==> config.mk <==
export PLATFORM = ihp-sg13g2
export DESIGN_NAME = uart_program_loader
export DESIGN_NICKNAME = d
export VERILOG_FILES = /design/src/rtl/uart_program_loader.sv
export SDC_FILE = /design/constraint.sdc
export NUM_CORES = 1
export LEC_CHECK = 0
export ABC_CLOCK_PERIOD_IN_PS = 1270
export BUFFER_PORTS_ARGS = -buffer_cell sg13g2_buf_2
export CORE_MARGIN = 20
export CORE_UTILIZATION = 40
export DETAILED_ROUTE_END_ITERATION = 12
export GPL_TIMING_DRIVEN = 0
export PLACE_DENSITY_LB_ADDON = 0.05
export SLEW_MARGIN = 20
export SYNTH_ARGS = -nofsm -noshare
export SYNTH_HDL_FRONTEND = slang
export SYNTH_SLANG_ARGS = --single-unit
==> constraint.sdc <==
create_clock -name clock -period 1.27 [get_ports clock]
set_input_delay 0.0635 -clock clock [delete_from_list [all_inputs] [get_ports clock]]
set_output_delay 0.0635 -clock clock [all_outputs]
set_load 0.02 [all_outputs]
==> src/rtl/uart_program_loader.sv <==
// Program loader: pulls a program image from the UART RX FIFO into instruction memory while holding the pipeline.
// Optional trailing checksum byte enabled with `define LOADER_CHECKSUM_EN.
module uart_program_loader #(
    parameter int          ADDR_W    = 8,
    parameter logic [7:0]  START_CMD = 8'h4C,
    parameter logic [7:0]  ACK_BYTE  = 8'h06,
    parameter logic [7:0]  NAK_BYTE  = 8'h15
) (
    input  logic              clock,
    input  logic              reset,
    input  logic [7:0]        uartFifoDataIn,
    input  logic              uartDataAvailable,
    output logic              readFifoFlag,
    output logic [7:0]        dataToUartOutFifo,
    output logic              writeFifoFlag,
    output logic              imemWe,
    output logic [ADDR_W-1:0] imemAddr,
    output logic [31:0]       imemData,
    output logic              pipeHold,
    output logic              loadDone,
    output logic              loadError,
    output logic [ADDR_W:0]   wordCount
);

    // Internal counter is at least 9 bits so any N byte is reachable even when ADDR_W < 8.
    localparam int CNT_W = (ADDR_W + 1 > 9) ? ADDR_W + 1 : 9;

    typedef enum logic [2:0] {
        S_IDLE, S_COUNT, S_BYTE, S_WRITE, S_CSUM, S_REPLY, S_DONE
    } state_t;

    state_t             state_q, state_d;
    logic               rd_q, rd_d;
    logic [31:0]        word_q, word_d;
    logic [1:0]         byte_idx_q, byte_idx_d;
    logic [ADDR_W-1:0]  addr_q, addr_d;
    logic [CNT_W-1:0]   cnt_q, cnt_d;
    logic [CNT_W-1:0]   target_q, target_d;
`ifdef LOADER_CHECKSUM_EN
    logic [7:0]         csum_q, csum_d;
    logic               err_q, err_d;
`endif

    logic receiving;
    logic take;

    always_ff @(posedge clock or posedge reset) begin
        if (reset) begin
            state_q    <= S_IDLE;
            rd_q       <= 1'b0;
            word_q     <= '0;
            byte_idx_q <= '0;
            addr_q     <= '0;
            cnt_q      <= '0;
            target_q   <= '0;
`ifdef LOADER_CHECKSUM_EN
            csum_q     <= '0;
            err_q      <= 1'b0;
`endif
        end else begin
            state_q    <= state_d;
            rd_q       <= rd_d;
            word_q     <= word_d;
            byte_idx_q <= byte_idx_d;
            addr_q     <= addr_d;
            cnt_q      <= cnt_d;
            target_q   <= target_d;
`ifdef LOADER_CHECKSUM_EN
            csum_q     <= csum_d;
            err_q      <= err_d;
`endif
        end
    end

    // A byte is consumed on the edge that raises readFifoFlag; the flag-high cycle is the mandatory gap.
    always_comb begin
        receiving  = (state_q == S_IDLE) || (state_q == S_COUNT) || (state_q == S_BYTE) ||
                     (state_q == S_CSUM) || (state_q == S_DONE);
        take       = receiving && uartDataAvailable && !rd_q;
        state_d    = state_q;
        rd_d       = take;
        word_d     = word_q;
        byte_idx_d = byte_idx_q;
        addr_d     = addr_q;
        cnt_d      = cnt_q;
        target_d   = target_q;
`ifdef LOADER_CHECKSUM_EN
        csum_d     = csum_q;
        err_d      = err_q;
`endif
        case (state_q)
            S_IDLE, S_DONE: begin
                if (take && uartFifoDataIn == START_CMD) begin
                    state_d = S_COUNT;
                    cnt_d   = '0;
`ifdef LOADER_CHECKSUM_EN
                    csum_d  = '0;
                    err_d   = 1'b0;
`endif
                end
            end
            S_COUNT: begin
                if (take) begin
                    target_d   = (uartFifoDataIn == 8'h00) ? (CNT_W'(1) << ADDR_W)
                                                           : CNT_W'(uartFifoDataIn);
                    addr_d     = '0;
                    byte_idx_d = '0;
                    state_d    = S_BYTE;
                end
            end
            S_BYTE: begin
                if (take) begin
                    word_d     = {word_q[23:0], uartFifoDataIn};
                    byte_idx_d = byte_idx_q + 2'd1;
`ifdef LOADER_CHECKSUM_EN
                    csum_d     = csum_q ^ uartFifoDataIn;
`endif
                    if (byte_idx_q == 2'd3) begin
                        state_d = S_WRITE;
                    end
                end
            end
            S_WRITE: begin
                addr_d = addr_q + ADDR_W'(1);
                cnt_d  = cnt_q + CNT_W'(1);
                if (cnt_q + CNT_W'(1) == target_q) begin
`ifdef LOADER_CHECKSUM_EN
                    state_d = S_CSUM;
`else
                    state_d = S_REPLY;
`endif
                end else begin
                    state_d = S_BYTE;
                end
            end
`ifdef LOADER_CHECKSUM_EN
            S_CSUM: begin
                if (take) begin
                    err_d   = (uartFifoDataIn != csum_q);
                    state_d = S_REPLY;
                end
            end
`endif
            S_REPLY: state_d = S_DONE;
            default: state_d = S_IDLE;
        endcase
    end

    always_comb begin
        readFifoFlag      = rd_q;
        imemWe            = (state_q == S_WRITE);
        imemAddr          = addr_q;
        imemData          = word_q;
        wordCount         = cnt_q[ADDR_W:0];
        pipeHold          = (state_q == S_COUNT) || (state_q == S_BYTE) || (state_q == S_WRITE) ||
                            (state_q == S_CSUM)  || (state_q == S_REPLY);
        loadDone          = (state_q == S_DONE);
        writeFifoFlag     = (state_q == S_REPLY);
        dataToUartOutFifo = '0;
`ifdef LOADER_CHECKSUM_EN
        loadError         = err_q;
        if (state_q == S_REPLY) begin
            dataToUartOutFifo = err_q ? NAK_BYTE : ACK_BYTE;
        end
`else
        loadError         = 1'b0;
        if (state_q == S_REPLY) begin
            dataToUartOutFifo = ACK_BYTE;
        end
`endif
    end

endmodule

==> ihp-sg13g2_excerpts/config.mk <==
# From ihp-sg13g2/config.mk (excerpt)
# A value set with ?= is a default, which the design's own settings replace.
export DONT_USE_CELLS += \
sg13g2_lgcp_1 \
sg13g2_sighold \
sg13g2_slgcp_1 \
sg13g2_dfrbp_2
export IO_PLACER_V ?= Metal2
export IO_PLACER_H ?= Metal3
export CORE_MARGIN ?= 17.5
export PLACE_DENSITY ?= 0.65
export MIN_ROUTING_LAYER    ?= Metal2
export MAX_ROUTING_LAYER    ?= Metal5
==> ihp-sg13g2_excerpts/tech.lef <==
# From ihp-sg13g2/lef/sg13g2_tech.lef (excerpt)
LAYER Metal1
  TYPE ROUTING ;
  DIRECTION HORIZONTAL ;
  PITCH 0.42 ;
  WIDTH 0.16 ;
END Metal1
LAYER Metal2
  TYPE ROUTING ;
  DIRECTION VERTICAL ;
  PITCH 0.48 ;
  WIDTH 0.20 ;
END Metal2
LAYER Metal3
  TYPE ROUTING ;
  DIRECTION HORIZONTAL ;
  PITCH 0.42 ;
  WIDTH 0.20 ;
END Metal3
LAYER Metal4
  TYPE ROUTING ;
  DIRECTION VERTICAL ;
  PITCH 0.48 ;
  WIDTH 0.20 ;
END Metal4
LAYER Metal5
  TYPE ROUTING ;
  DIRECTION HORIZONTAL ;
  PITCH 0.42 ;
  WIDTH 0.20 ;
END Metal5
# From ihp-sg13g2/lef/sg13g2_stdcell.lef (excerpt)
SITE CoreSite
  CLASS CORE ;
  SIZE 0.48 BY 3.78 ;
END CoreSite
==> ihp-sg13g2_excerpts/setRC.tcl <==
# From ihp-sg13g2/setRC.tcl (excerpt)
# Resistance in kohm and capacitance in pF, per um of wire. Final timing uses extracted values instead.
set_layer_rc -layer Metal2 -resistance 2.53519E-03 -capacitance 1.69121E-04
set_layer_rc -layer Metal3 -resistance 1.54329E-03 -capacitance 1.82832E-04
set_layer_rc -layer Metal4 -resistance 6.31424E-04 -capacitance 1.66454E-04
set_layer_rc -layer Metal5 -resistance 6.84051E-04 -capacitance 8.57431E-05
set_wire_rc -signal -resistance 2.07259E-03 -capacitance 1.73072E-04
set_wire_rc -clock -resistance 2.48603E-03 -capacitance 1.44812E-04
==> ihp-sg13g2_excerpts/cells.lib <==
/* Parts of the Liberty data used for synthesis and timing (excerpt, values as in the source). It
   holds, for a selection of cell families, the type with the most total area after synthesis (run
   1). It also covers part of the worst setup path after synthesis (run 1). Delay tables are given
   for some arcs of that path. Everything else is left out. */
/* ihp-sg13g2/lib/sg13g2_stdcell_typ_1p20V_25C.lib */
library (sg13g2_stdcell_typ_1p20V_25C) {
  delay_model : table_lookup;
  capacitive_load_unit (1,pf);
  leakage_power_unit : "1pW";
  time_unit : "1ns";
  voltage_unit : "1V";
  nom_temperature : 25;
  nom_voltage : 1.2;
  operating_conditions (sg13g2_stdcell_typ_1p20V_25C) {
    process : 1;
    temperature : 25;
    voltage : 1.2;
  }
  lu_table_template (TIMING_DELAY_7x7ds1) {
    variable_1 : input_net_transition;
    variable_2 : total_output_net_capacitance;
  }
  cell (sg13g2_dfrbpq_1) {
    area : 48.9888;
    cell_leakage_power : 510.516;
    pin (Q) {
      direction : "output";
      function : "IQ";
    }
    pin (CLK) {
      direction : "input";
      capacitance : 0.00276968;
    }
    pin (D) {
      direction : "input";
      capacitance : 0.00141962;
    }
    pin (RESET_B) {
      direction : "input";
      capacitance : 0.00508666;
    }
    ff (IQ,IQN) {
      clear : "RESET_B'";
      clocked_on : "CLK";
      next_state : "D";
    }
  }
  cell (sg13g2_mux2_1) {
    area : 18.144;
    cell_leakage_power : 246.339;
    pin (X) {
      direction : "output";
      function : "(!S*A0)+(S*A1)";
      timing () {
        related_pin : "A1";
        timing_sense : positive_unate;
        timing_type : combinational;
        cell_fall (TIMING_DELAY_7x7ds1) {
          index_1 ("0.0186, 0.0966, 0.174, 0.3294, 0.6408, 1.263, 2.5074");
          index_2 ("0.001, 0.0234, 0.039, 0.0648, 0.108, 0.18, 0.3");
          values ( \
            "0.0969935, 0.171768, 0.209285, 0.267736, 0.364094, 0.52397, 0.790293", \
            "0.128675, 0.204437, 0.242149, 0.300674, 0.397011, 0.557194, 0.823168", \
            "0.152699, 0.230586, 0.268573, 0.327502, 0.423945, 0.58401, 0.850178", \
            "0.188545, 0.271794, 0.310339, 0.370033, 0.467021, 0.627078, 0.893433", \
            "0.239042, 0.332715, 0.372456, 0.432614, 0.529993, 0.690466, 0.957403", \
            "0.306832, 0.41617, 0.459313, 0.521213, 0.618894, 0.779639, 1.04617", \
            "0.400154, 0.532625, 0.581955, 0.649399, 0.748703, 0.910653, 1.17651" \
          );
        }
      }
    }
    pin (A0) {
      direction : "input";
      capacitance : 0.00278055;
    }
    pin (A1) {
      direction : "input";
      capacitance : 0.00288461;
    }
    pin (S) {
      direction : "input";
      capacitance : 0.00505031;
    }
  }
  cell (sg13g2_o21ai_1) {
    area : 9.072;
    cell_leakage_power : 126.64;
    pin (Y) {
      direction : "output";
      function : "!((A1+A2)*B1)";
    }
    pin (A1) {
      direction : "input";
      capacitance : 0.00337155;
    }
    pin (A2) {
      direction : "input";
      capacitance : 0.0033406;
    }
    pin (B1) {
      direction : "input";
      capacitance : 0.00320963;
    }
  }
  cell (sg13g2_or4_1) {
    area : 14.5152;
    pin (X) {
      direction : "output";
      function : "(A+B+C+D)";
      timing () {
        related_pin : "B";
        timing_sense : positive_unate;
        timing_type : combinational;
        cell_fall (TIMING_DELAY_7x7ds1) {
          index_1 ("0.0186, 0.0966, 0.174, 0.3294, 0.6408, 1.263, 2.5074");
          index_2 ("0.001, 0.0234, 0.039, 0.0648, 0.108, 0.18, 0.3");
          values ( \
            "0.181325, 0.268258, 0.309495, 0.371542, 0.469797, 0.630878, 0.897487", \
            "0.207851, 0.294941, 0.336359, 0.39829, 0.496781, 0.65741, 0.924235", \
            "0.227657, 0.315357, 0.35701, 0.419156, 0.517663, 0.678368, 0.945088", \
            "0.258387, 0.349032, 0.391333, 0.45422, 0.553224, 0.714335, 0.981001", \
            "0.302247, 0.398725, 0.442148, 0.507058, 0.606433, 0.768389, 1.03559", \
            "0.357029, 0.466293, 0.512459, 0.57855, 0.680087, 0.842298, 1.10993", \
            "0.432133, 0.563084, 0.615348, 0.686853, 0.790873, 0.955316, 1.22272" \
          );
        }
      }
    }
    pin (A) {
      direction : "input";
      capacitance : 0.00258785;
    }
    pin (B) {
      direction : "input";
      capacitance : 0.00249715;
    }
    pin (C) {
      direction : "input";
      capacitance : 0.00246439;
    }
    pin (D) {
      direction : "input";
      capacitance : 0.00238229;
    }
  }
}
# Yosys cells after proc, flatten, opt, wreduce, memory -nomap -nowiden
# Cells that the tools add are included.
[word_totals] ff_bits=64 latchBits=0 ramBits=0 mem_bits_ro=0 inputBits=11 out_inout_bits=63 mem_count=0
[op_classes] n_addsub=3 multipliers=0 n_div=0 magnitude_cmp=0 n_eq_ne=13 n_shift=0 mux=15 n_bitwise=0 reduce_logical=24
[op_table] operator="3-bit two-way mux" n=6
[op_table] operator="9-bit two-way mux" n=2
[op_table] operator="9-bit one-hot mux with 2 select lines" n=1
[op_table] operator="8-bit one-hot mux with 2 select lines" n=1
[op_table] operator="3-bit one-hot mux with 5 select lines" n=1
[op_table] operator="9-bit by 1-bit adder with 9-bit output (second input constant)" n=1
[op_table] operator="3-bit equality test (second input constant)" n=3
[op_table] operator="9-bit equality test" n=1
[op_table] operator="8-bit by 1-bit adder with 8-bit output (second input constant)" n=1
[op_table] operator="8-bit by 7-bit equality test with 1-bit output (second input constant)" n=1
[op_table] operator="8-bit logical NOT" n=1
[op_table] operator="1-bit logical OR" n=8
[op_table] operator="8-bit two-way mux" n=1
[op_table] operator="2-bit inequality test (second input constant)" n=4
[op_table] operator="2-bit AND reduction" n=4
[op_table] operator="3-bit by 2-bit equality test with 1-bit output (second input constant)" n=2
[op_table] operator="2-bit nonzero test" n=3
[op_table] operator="2-bit two-way mux" n=2
[op_table] operator="2-bit one-hot mux with 2 select lines" n=1
[op_table] operator="4-bit AND reduction" n=1
[op_table] operator="3-bit by 1-bit equality test with 1-bit output (second input constant)" n=1
[op_table] operator="1-bit logical AND" n=3
[op_table] operator="3-bit logical NOT" n=1
[op_table] operator="3-bit AND reduction" n=1
[op_table] operator="other kinds (4)" n=4

# Longest topological paths before layout
# Gate-level depths: netlist (run 1).
[depth] depth_word=10 mapped_depth=8 mapped_depth_nobuf=6

# Worst setup path before layout (run 1)
# No wires, ideal clock.
[synth_path] path_kind="reg-to-reg" start="reg cnt_q[0], in the netlist wordCount[0]" end="reg state_q[0]" setup_time_ns=0.128 arrival_time_ns=1.176 required_ns=1.142 slack_ns=-0.035 path_stages_with_launch=9 period_less_slack_ns=1.305 cell_sequence="dfrbpq_1 buf_8 nand3_1 buf_4 or3_1 mux2_1 mux2_1 or4_1 o21ai_1"
[synth_between] elab_chain_len=4
[synth_lines] item="start, declared" line="37" rtl="logic [CNT_W-1:0] cnt_q, cnt_d;"
[synth_lines] item="start signal, assigned" line="66" rtl="cnt_q <= cnt_d;"
[synth_lines] item="9-bit by 1-bit adder with 9-bit output" line="126" rtl="if (cnt_q + CNT_W'(1) == target_q) begin"
[synth_lines] item="9-bit equality test" line="126"
[synth_lines] item="3-bit two-way mux" line="126"
[synth_lines] item="3-bit one-hot mux with 5 select lines" line="91" rtl="case (state_q)"
[synth_lines] item="end signal, assigned" line="61" rtl="state_q <= state_d;"
[synth_lines] item="end, declared" line="32" rtl="state_t state_q, state_d;"
# No other way between the ends.
# A chain may end at the register's enable or synchronous reset.

# Final worst setup path (run 1)
[layout_path] start="reg cnt_q[1], in the netlist wordCount[1]" end="reg state_q[2]"
# The elaborated chain is that of the path after synthesis.

# Cells and area after synthesis (run 1), for the excerpt's cell types
[synth_cell_usage] cell_type="dfrbpq_1" n=64 total_area_um2=3135.3
[synth_cell_usage] cell_type="mux2_1" n=43 total_area_um2=780.2
[synth_cell_usage] cell_type="o21ai_1" n=31 total_area_um2=281.2
[synth_cell_usage] cell_type="or4_1" n=1 total_area_um2=14.5
[synth_cell_usage] cell_type="other types (27)" n=142 total_area_um2=1313.5
[synth_cell_usage] cell_type="all cells" n=281 total_area_um2=5524.7

# Cell delays on the worst setup path before layout (run 1)
# No wires, ideal clock.
[synth_launch] path_kind="reg-to-reg" launch_clock_arrival_ns=0.0000
[synth_arcs] cell_type="dfrbpq_1" pins="CLK to Q" edge_in_out="rise to rise" in_slew_ns=0.0000 fanout=2 load_cap_pF=0.0287 arc_delay_ns=0.2272
[synth_arcs] cell_type="buf_8" pins="A to X" edge_in_out="rise to rise" in_slew_ns=0.1244 fanout=9 load_cap_pF=0.0258 arc_delay_ns=0.1125
[synth_arcs] cell_type="nand3_1" pins="A to Y" edge_in_out="rise to fall" in_slew_ns=0.0312 fanout=1 load_cap_pF=0.0036 arc_delay_ns=0.0637
[synth_arcs] cell_type="buf_4" pins="A to X" edge_in_out="fall to fall" in_slew_ns=0.0746 fanout=9 load_cap_pF=0.0260 arc_delay_ns=0.1068
[synth_arcs] cell_type="or3_1" pins="B to X" edge_in_out="fall to fall" in_slew_ns=0.0362 fanout=2 load_cap_pF=0.0056 arc_delay_ns=0.1499
[synth_arcs] cell_type="mux2_1" pins="A0 to X" edge_in_out="fall to fall" in_slew_ns=0.0424 fanout=1 load_cap_pF=0.0028 arc_delay_ns=0.1130
[synth_arcs] cell_type="mux2_1" pins="A1 to X" edge_in_out="fall to fall" in_slew_ns=0.0356 fanout=2 load_cap_pF=0.0055 arc_delay_ns=0.1189
[synth_arcs] cell_type="or4_1" pins="B to X" edge_in_out="fall to fall" in_slew_ns=0.0429 fanout=2 load_cap_pF=0.0063 arc_delay_ns=0.2102
[synth_arcs] cell_type="o21ai_1" pins="A2 to Y" edge_in_out="fall to rise" in_slew_ns=0.0526 fanout=1 load_cap_pF=0.0014 arc_delay_ns=0.0743
[synth_path_end] arrival_time_ns=1.1764 required_ns=1.1419 slack_ns=-0.0345

==> results.md, run 1 <==
- Status: finished with violations
- Violated checks: fanout limit, setup timing
- Routed length on Metal2: 6.00 mm
- Pre-Repair DR Iteration Count: 4
- Pin count of the biggest net entering global routing: 17
- Syn Inst Count: roughly 280
- Starting DRC count in detailed routing: around 110
- Warnings, synthesis: 1
- Antenna Nets Post-Route: 0
- Via density: between 5 and 6
- Worst Skew: slightly above 0.003 ns
- GP Congestion: between 0.4 and 0.5
- Final hold viol count: 0
- Worst r2r path cells: 8
- GR peak layer: Metal2
- Clk Latency, worst-skew pair: 0.33 ns
- Final nets: 434
- Cell variety after synth: 31
- Die height: between 150 and 200 µm
- Final setup violation count: 1
- Metal3 usage: approximately a tenth
- Post-synthesis xor/xnor area fraction: around 1.8%
- Util after Layout: a little over half
- Vias in the first global route: 2510
- Worst setup EP type: flip-flop
- Slew at the pin closest to its max-slew limit: 0.258 ns
- Leakage power: about 420 nW
- Final Max Tran Viols: 0
- CP required: ~1.5 ns
- CTS Sinks: 64
- Residual overflow from global routing: 0
- CP Class: flip-flop to flip-flop
- Vias: between 2000 and 2500
- H-tree levels: 4
- Post-route minimum period: ~1.3 ns
- Num rows: 30
- Max-fanout violation count: 1
- Pwr Density: around 640 mW/mm²
- R2R Path Start: wordCount[1]
- Largest fanout on the critical path: 5
- Register area share after synthesis: between 50% and 60%
- DR WL Metal3: 5.18 mm
- I/O pin count: 74
- Ys flop type: dfrbpq_1
- Die area: between 0.02 and 0.025 mm²
- Slew headroom: around nine tenths
- Ant diodes: 0
- I/O Buffers: 66
- Commonest non-fill, non-tap cell in the layout: buf_2
- Crit path from: wordCount[1]
- Die Span X: between 150 and 200 µm
- Worst Path Arrival: around 1.5 ns
- Total core area: between 0.01 and 0.015 mm²
- Crit path capture: state_q[2]
- Final Cycle Share: 101%
- Cell Area, Placed: between 0.006 and 0.007 mm²
- Commonest non-fill, non-tap cells in the layout: buf_2, buf_1, dfrbpq_1
- PnR Total Power: about 0.0047 W
- Gr usage total: about 6.4%
- Fill cells: about 750
- CTS tree: done
- CP Launch Type: flip-flop
- Reg2reg end: state_q[2]
- Final wirelength: 11.3 mm
- Hold WC Path Type: input port to flip-flop
- Metal4 Track Usage GR: 0%
- Initial antenna violation count: 0
- CTS Buf Count: 17
- Layout cell share with drive strength beyond 1: between 20% and 30%
- Tap cells: 0
- Post-route worst setup slack: -0.0102 ns
- Avg WL per Cell: ~26 µm
- Synth-to-Final Area Change: 31.9%
- Area of the multi-input gates: 0.00218 mm²
- VDD IR max: between 20 and 30 mV
- Mean Syn Cell Area: approximately 20 µm²
- Longest Clk Path Bufs: 2
- Initial cell density of the core: 41.6%
- Dpl ws: -0.321 ns
- Compound-Gate Fraction of Synth Area: approximately a tenth
- Clock Tree Root: buf_4
- Max Freq: a little under 800 MHz
- First-pass GRT wire length: between 15 and 20 mm
- Number of synthesized register bits: between 60 and 70
- Post-synthesis mux area share: between 10% and 20%
- FF-to-FF setup slack: -0.01 ns
- Clock transition at the registers of the reported paths: ~0.030 ns
- Combinational family with the most area after synthesis: multiplexers
- Synth Cell Area: ~0.0055 mm²
- Simple-gate portion of the synthesized area: a little over an eighth
- RSZ-0062 raised after global routing: yes
- Detail Placement HPWL: ~8.4 mm
- Max-capacitance violation count: 0
- Post-route DRC: 0
- Routed wl Metal4: around 130 µm
- Finished Cell Area: 0.00728 mm²
- Metal2 global-route usage: 15.7%
- Storage element area: 0.00315 mm²
==> logic make-up (layout without fill, tap and decap cells) <==
group	count (synthesis)	after routing
AND/OR/NAND/NOR	82	82
flip-flops	64	64
AO/OA/AOI/OAI	55	55
multiplexers	43	43
buffers and inverters	29	178
XOR/XNOR	7	7
other	1	7
==> cells in the mapped netlist (2+ instances only) <==
cell type | count | area share [%]
o21ai_1 | 31 | 5.1
nand2b_1 | 6 | 0.99
nand2_1 | 16 | 2.1
and3_1 | 2 | 0.46
buf_2 | 3 | 0.49
xnor2_1 | 5 | 1.3
a21o_1 | 4 | 0.92
nor2_1 | 14 | 1.8
nand3_1 | 15 | 2.5
buf_1 | 17 | 2.2
xor2_1 | 2 | 0.53
and2_1 | 6 | 0.99
nand4_1 | 2 | 0.39
and4_1 | 5 | 1.3
mux2_1 | 43 | 14
dfrbpq_1 | 64 | 57
a22oi_1 | 3 | 0.59
nor4_1 | 2 | 0.39
nor3_1 | 5 | 0.82
inv_1 | 7 | 0.69
a21oi_1 | 16 | 2.6
nor2b_1 | 4 | 0.66
==> sequential cells by signal, summed over array words and instances (netlist names) <==
signal,cells
imemData,32
target_q,9
wordCount,9
imemAddr,8
state_q,3
byte_idx_q,2
readFifoFlag,1
==> metal layers <==
layer,up-vias,part of all wire [%]
Metal2,1065,53
Metal4,0,1.1
Metal3,26,46
Metal5,-,0
Metal1,1327,-
==> report_power, final <==
| group | internal, W | total, W | switching [W] |
|---|---|---|---|
| Combinational | 0.0000942 | 0.000213 | 0.000119 |
| Clock | 0.00108 | 0.00168 | 0.000598 |
| Sequential | 0.00274 | 0.00277 | 0.0000322 |
| Total | 0.00391 | 0.00466 | 0.000749 |
==> worst max-delay path: stages, from the launching register on <==
cell	delay (ns)
dfrbpq_2	0.19
buf_8	0.07
nand3_1	0.10
buf_4	0.10
or3_1	0.14
mux2_1	0.12
mux2_1	0.13
or4_1	0.21
o21ai_1	0.09
==> worst min-delay path by stage <==
stage / startpoint / end / slack (ns) / depth (start not counted)
after CTS: uartFifoDataIn[4] / target_q[8] / 0.07 / 5
after detailed placement: uartFifoDataIn[4] / imemData[4] / 0.29 / 2
final: uartFifoDataIn[5] / target_q[8] / 0.08 / 5
after floorplan: uartFifoDataIn[0] / imemData[0] / 0.19 / 1
after global routing: uartFifoDataIn[4] / target_q[8] / 0.08 / 5
after global placement: uartFifoDataIn[5] / imemData[5] / 0.29 / 2
==> per-stage QoR <==
step	cells	hold slack [ns]	TNS (ns)
floorplan	287	0.193	0
global placement	353	0.286	-0.181
detailed placement	377	0.287	-5.96
CTS	429	0.0694	-0.0543
global route	436	0.0775	-0.223
finish	436	0.0834	-0.0102
==> final cells by class <==
type	instances	share of cell area, %
Clock buffer	32	6.87
Timing Repair Buffer	119	16.2
Inverter	7	0.573
Buffer	20	2.57
Multi-Input combinational cell	187	29.9
Tie cell	7	0.697
Sequential cell	64	43.2
==> what timing repair did <==
item                       CTS  global route
gates resized for setup     25            17
setup endpoints to repair   44            35
cloned                       0             0
setup buffers               13             8
hold buffers                 9             0
hold endpoints to repair    18             0
pin swaps                    5             6
(Power assumes the default switching activity.)
==> inputs of run 2 (changes only) <==
--- a/config.mk
+++ b/config.mk
@@ -8,9 +8,9 @@
 export ABC_CLOCK_PERIOD_IN_PS = 1270
 export BUFFER_PORTS_ARGS = -buffer_cell sg13g2_buf_2
 export CORE_MARGIN = 20
-export CORE_UTILIZATION = 40
+export CORE_UTILIZATION = 30
 export DETAILED_ROUTE_END_ITERATION = 12
-export GPL_TIMING_DRIVEN = 0
+export GPL_TIMING_DRIVEN = 1
 export PLACE_DENSITY_LB_ADDON = 0.05
 export SLEW_MARGIN = 20
 export SYNTH_ARGS = -nofsm -noshare
==> run 2 against run 1 <==
  * The flow finishes with violations (fanout limit)
  * Flip-flop and latch count is the same
  * Global-route usage is 1.1 points lower
  * Worst setup slack better by 0.045 ns
  * Combinational power down 4%
  * First-iteration DRC count decreased by 41%
  * Sequential power about the same
  * Design area fell by 4.0%
  * Clock power hardly changed
  * Die area rose by 24%
  * Maximum frequency grew 3.6%
  * Via count is 1.3% lower
  * Critical path type unchanged
==> results.md, run 2 (synthesis results as in run 1) <==
- CTS Buf Count: 17
- Pin count of the biggest net entering global routing: 17
- Hold WC Path Type: input port to flip-flop
- Commonest non-fill, non-tap cells in the layout: buf_2, dfrbpq_1, buf_1
- Die area: just over 0.03 mm²
- I/O Buffers: between 60 and 70
- Final nets: 413
- Violated checks: fanout limit
- Max-fanout violation count: 1
- Worst r2r path cells: 6
- GP Congestion: about 0.5
- Longest Clk Path Bufs: 2
- Worst Skew: 0.00817 ns
- Slew at the pin closest to its max-slew limit: roughly 0.23 ns
- Critical-path top delay cell: or4_1
- Pwr Density: 668 mW/mm²
- Area of the multi-input gates: between 0.002 and 0.0025 mm²
- Final Max Tran Viols: 0
- Family with the most delay on the worst path: simple AND/OR/NAND/NOR gates
- Residual overflow from global routing: 0
- Total core area: 0.0179 mm²
- Clock Tree Root: buf_4
- Commonest non-fill, non-tap cell in the layout: buf_2
- Vias: 2386
- Most used cell along the critical path: mux2_1
- Ant diodes: 0
- Die Span X: around 180 µm
- Finished Cell Area: roughly 0.007 mm²
- Starting DRC count in detailed routing: 66
- Num rows: 35
- Leakage power: between 700 and 800 nW
- Antenna Nets Post-Route: 0
- CTS Sinks: 64
- FF-to-FF setup slack: roughly 0.034 ns
- Cell breakdown of the critical path: nand3_1, or3_1, mux2_1, mux2_1, or4_1, o21ai_1
- RSZ-0062 raised after global routing: yes
- Worst Path Arrival: roughly 1.4 ns
- WHS Path Cells: 3
- VDD IR max: approximately 7.5 mV
- Storage element area: between 0.003 and 0.004 mm²
- CP required: around 1.5 ns
- Post-route minimum period: roughly 1.2 ns
- Clk Latency, worst-skew pair: approximately 0.33 ns
- CP Class: flip-flop to flip-flop
- Crit path capture: state_q[0]
- Pre-Repair DR Iteration Count: 4
- CP max stage delay: 0.22 ns
- Largest fanout on the critical path: 4
- Final wirelength: 11.9 mm
- Vias in the first global route: ~2600
- CTS tree: done
- Max-capacitance violation count: 0
- PnR Total Power: roughly 0.0047 W
- Worst Path Buf+Inv: 0
- Fill cells: 1144
- Slew headroom: around nine tenths
- Hold_ws: 0.0274 ns
- Post-route worst setup slack: roughly 0.034 ns
- Status: finished with violations
- Final Cycle Share: slightly below 100%
- H-tree levels: 4
- Max Freq: roughly 800 MHz
- Setup TNS: 0 ns
- Tap cells: 0
- R2R Path Start: wordCount[0]
- Number of flip-flops in the largest register: 32
- Detail Placement HPWL: roughly 9 mm
- Dpl ws: 0.0436 ns
- WP depth: 6
- Synth-to-Final Area Change: 26.5%
- Avg WL per Cell: around 29 µm
- Via density: ~5.8
- First-pass GRT wire length: roughly 18 mm
- Final hold viol count: 0
- Cell Area, Placed: roughly 0.0064 mm²
- Initial cell density of the core: 30.9%
- Reg2reg end: state_q[0]
- CP Launch Type: flip-flop
- Die height: approximately 180 µm
- Initial antenna violation count: 0
- Worst setup EP type: flip-flop
- Layout cell share with drive strength beyond 1: about a quarter
- Final setup violation count: 0
- Post-route DRC: 0
- Crit path from: wordCount[0]
- I/O pin count: between 70 and 80
- Clock transition at the registers of the reported paths: ~0.030 ns
- Gr usage total: ~5.3%
==> run 2: cell count changes in the layout (fill, tap and decap cells not counted), sizes merged <==
cell	change
buf	-19
dlygate4sd3	-3
==> run 2: how the worst min path moves through the flow <==
stage                     slack [ns]              start          end
final                           0.03  uartFifoDataIn[7]  imemData[7]
after global routing            0.01  uartFifoDataIn[7]  imemData[7]
after CTS                       0.02  uartFifoDataIn[7]  imemData[7]
after detailed placement        0.28  uartFifoDataIn[5]  target_q[5]
after global placement          0.28  uartFifoDataIn[5]  target_q[5]
after floorplan                 0.19  uartFifoDataIn[0]  imemData[0]
==> run 2: cell type report <==
class / instances / area share, %
tie: 7 / 0.727
multi-input combinational: 187 / 31.1
timing repair buffer: 118 / 15.6
inverter: 7 / 0.597
clock buffer: 31 / 7.06
sequential: 64 / 45.0
==> run 2: stage by stage <==
stage | utilization [%] | cells
3_5_place_dp | 35.5 | 376
4_1_cts | 38.9 | 413
6_report | 39.0 | 414
5_1_grt | 39.0 | 414
3_3_place_gp | 35.5 | 376
2_1_floorplan | - | 287
==> run 2: timing repair <==
item	4_1_cts	5_1_grt
endpoints found under the setup margin	1	4
gates resized for setup	1	7
hold buffers	6	0
setup buffers	0	1
pin swaps	0	3
hold endpoints to repair	13	0
==> run 2: where the power goes <==
| part | total, W | internal [W] | switching [W] |
|---|---|---|---|
| Clock | 0.00169 | 0.00107 | 0.000624 |
| Sequential | 0.00277 | 0.00274 | 0.0000314 |
| Combinational | 0.000205 | 0.0000862 | 0.000119 |
| Total | 0.00467 | 0.00390 | 0.000774 |
==> run 2: per-layer routing <==
layer	global-route usage, %	vias to the layer above	wire length, µm
Metal1	-	1281	-
Metal2	12.7	1089	6410
Metal5	0	-	0
Metal3	8.97	16	5430
Metal4	0	0	75
==> run 2: worst register-to-register path, stage delays in order, from the launching register on <==
cell	delay, ns
dfrbpq_2	0.19
nand3_1	0.16
or3_1	0.18
mux2_1	0.12
mux2_1	0.14
or4_1	0.22
o21ai_1	0.09
==> inputs of run 3 (changes only) <==
--- a/config.mk
+++ b/config.mk
@@ -7,7 +7,6 @@
 export LEC_CHECK = 0
 export ABC_CLOCK_PERIOD_IN_PS = 1270
 export BUFFER_PORTS_ARGS = -buffer_cell sg13g2_buf_2
-export CORE_MARGIN = 20
 export CORE_UTILIZATION = 30
 export DETAILED_ROUTE_END_ITERATION = 12
 export GPL_TIMING_DRIVEN = 1
==> run 3 against run 2 <==
  * The run still ends with fanout limit unresolved
  * Cell count up 1.7%
  * Die area decreased by 5.6%
  * Maximum frequency is 4.1% higher
  * Critical path depth up 3
  * Largest power group unchanged
==> results.md, run 3 (synthesis results as in run 1) <==
- PnR Total Power: 0.00468 W
- Starting DRC count in detailed routing: between 60 and 70
- Longest Clk Path Bufs: 2
- Status: finished with violations
- Dpl ws: 0.0507 ns
- Ant diodes: 0
- Via density: roughly 5.6
- CTS tree: done
- Worst r2r path cells: 6
- Die Span X: ~170 µm
- H-tree levels: 4
- Max-capacitance violation count: 0
- Area of the multi-input gates: 0.00218 mm²
- Slew at the pin closest to its max-slew limit: roughly 0.27 ns
- Vias in the first global route: 2545
- Die area: between 0.02 and 0.03 mm²
- Leakage power: 714 nW
- Synth-to-Final Area Change: 28.0%
- Vias: about 2300
- Setup TNS: 0 ns
- Slew headroom: between 80% and 90%
- Max-fanout violation count: 1
- Worst Path Arrival: between 1 and 1.5 ns
- I/O pin count: 74
- Clock transition at the registers of the reported paths: about 0.03 ns
- Hold_ws: 0.0449 ns
- Final Cycle Share: between 90 and 100%
- Post-route minimum period: approximately 1.2 ns
- CTS Buf Count: 17
- Antenna Nets Post-Route: 0
- Number of flip-flops in the largest register: 32
- First-pass GRT wire length: around 18 mm
- Worst setup EP type: flip-flop
- Clk Latency, worst-skew pair: ~0.33 ns
- VDD IR max: approximately 20 mV
- CTS Sinks: 64
- Final nets: roughly 420
- Util after Layout: slightly below 40%
- Commonest non-fill, non-tap cells in the layout: buf_2, dfrbpq_1, buf_1
- Tap cells: 0
- Hold Crit Start: uartDataAvailable
- Pre-Repair DR Iteration Count: 4
- Final setup violation count: 0
- Max Freq: about 840 MHz
- Avg WL per Cell: between 20 and 30 µm
- Crit path capture: wordCount[1]
- Pwr Density: 661 mW/mm²
- Initial antenna violation count: 0
- Layout cell share with drive strength beyond 1: around a quarter
- Num rows: 35
- FF-to-FF setup slack: around 0.090 ns
- Residual overflow from global routing: 0
- Violated checks: fanout limit
- Die height: 171 µm
- Fill cells: approximately 1100
- Detail Placement HPWL: ~8.8 mm
- CP Class: input port to flip-flop
- Pin count of the biggest net entering global routing: 17
- Final hold viol count: 0
- CP Launch Type: input port
- Post-route DRC: 0
- Hold WC Path Type: input port to flip-flop
- Worst Skew: between 0.007 and 0.008 ns
- Storage element area: about 0.0031 mm²
- Clock Tree Root: buf_4
- I/O Buffers: 66
- Final Max Tran Viols: 0
- RSZ-0062 raised after global routing: yes
- Total core area: ~0.018 mm²
- Post-route worst setup slack: approximately 0.083 ns
- GP Congestion: between 0.4 and 0.5
- Gr usage total: around 5.5%
- R2R Path Start: wordCount[2]
- Final wirelength: between 10 and 15 mm
- Reg2reg end: state_q[2]
- CP required: roughly 1.5 ns
- Initial cell density of the core: 30.9%
- Largest fanout on the critical path: 4
- Crit path from: uartFifoDataIn[4]
- Commonest non-fill, non-tap cell in the layout: buf_2
==> run 3: worst min-delay path by stage <==
| stage | cells after the start | to |
|---|---|---|
| after global routing | 4 | readFifoFlag |
| after global placement | 2 | imemData[0] |
| after detailed placement | 2 | target_q[1] |
| after floorplan | 1 | imemData[0] |
| after CTS | 4 | readFifoFlag |
| final | 4 | readFifoFlag |
==> run 3: power breakdown <==
part	internal (W)	switching, W
sequential	0.00274	0.0000311
combinational	0.0000908	0.000119
clock	0.00108	0.000616
total	0.00391	0.000766
==> run 3: through the flow <==
step                instance area [µm²]  instances
global route                       7070        421
CTS                                7010        416
floorplan                          5570        287
finish                             7070        421
detailed placement                 6360        375
global placement                   6360        375
==> run 3: repair_timing <==
item / CTS / global route
setup endpoints to repair: 0 / 15
setup buffers: 0 / 5
gates resized for setup: 0 / 6
hold endpoints to repair: 19 / 0
hold buffers: 9 / 0
==> run 3: worst max-delay path, cell delays in order <==
cell           delay [ns]
dlygate4sd3_1        0.36
buf_2                0.10
nor4_2               0.14
nor2b_2              0.14
and4_1               0.21
a21oi_2              0.09
buf_1                0.12
o21ai_1              0.11
o21ai_1              0.06
==> run 3: metal layers <==
metal   vias up  wire length, µm  track usage (%)
Metal2     1031             6070             13.2
Metal3        9             5250             9.26
Metal1     1298                -                -
Metal4        0               45                0
Metal5        -                0                0
==> run 3: layout make-up <==
class | instances | area share [%]
tie cells | 7 | 0.718
multi-input cells | 187 | 30.8
clock buffers | 32 | 7.08
flip-flops and latches | 64 | 44.4
repair buffers | 124 | 16.4
inverters | 7 | 0.590
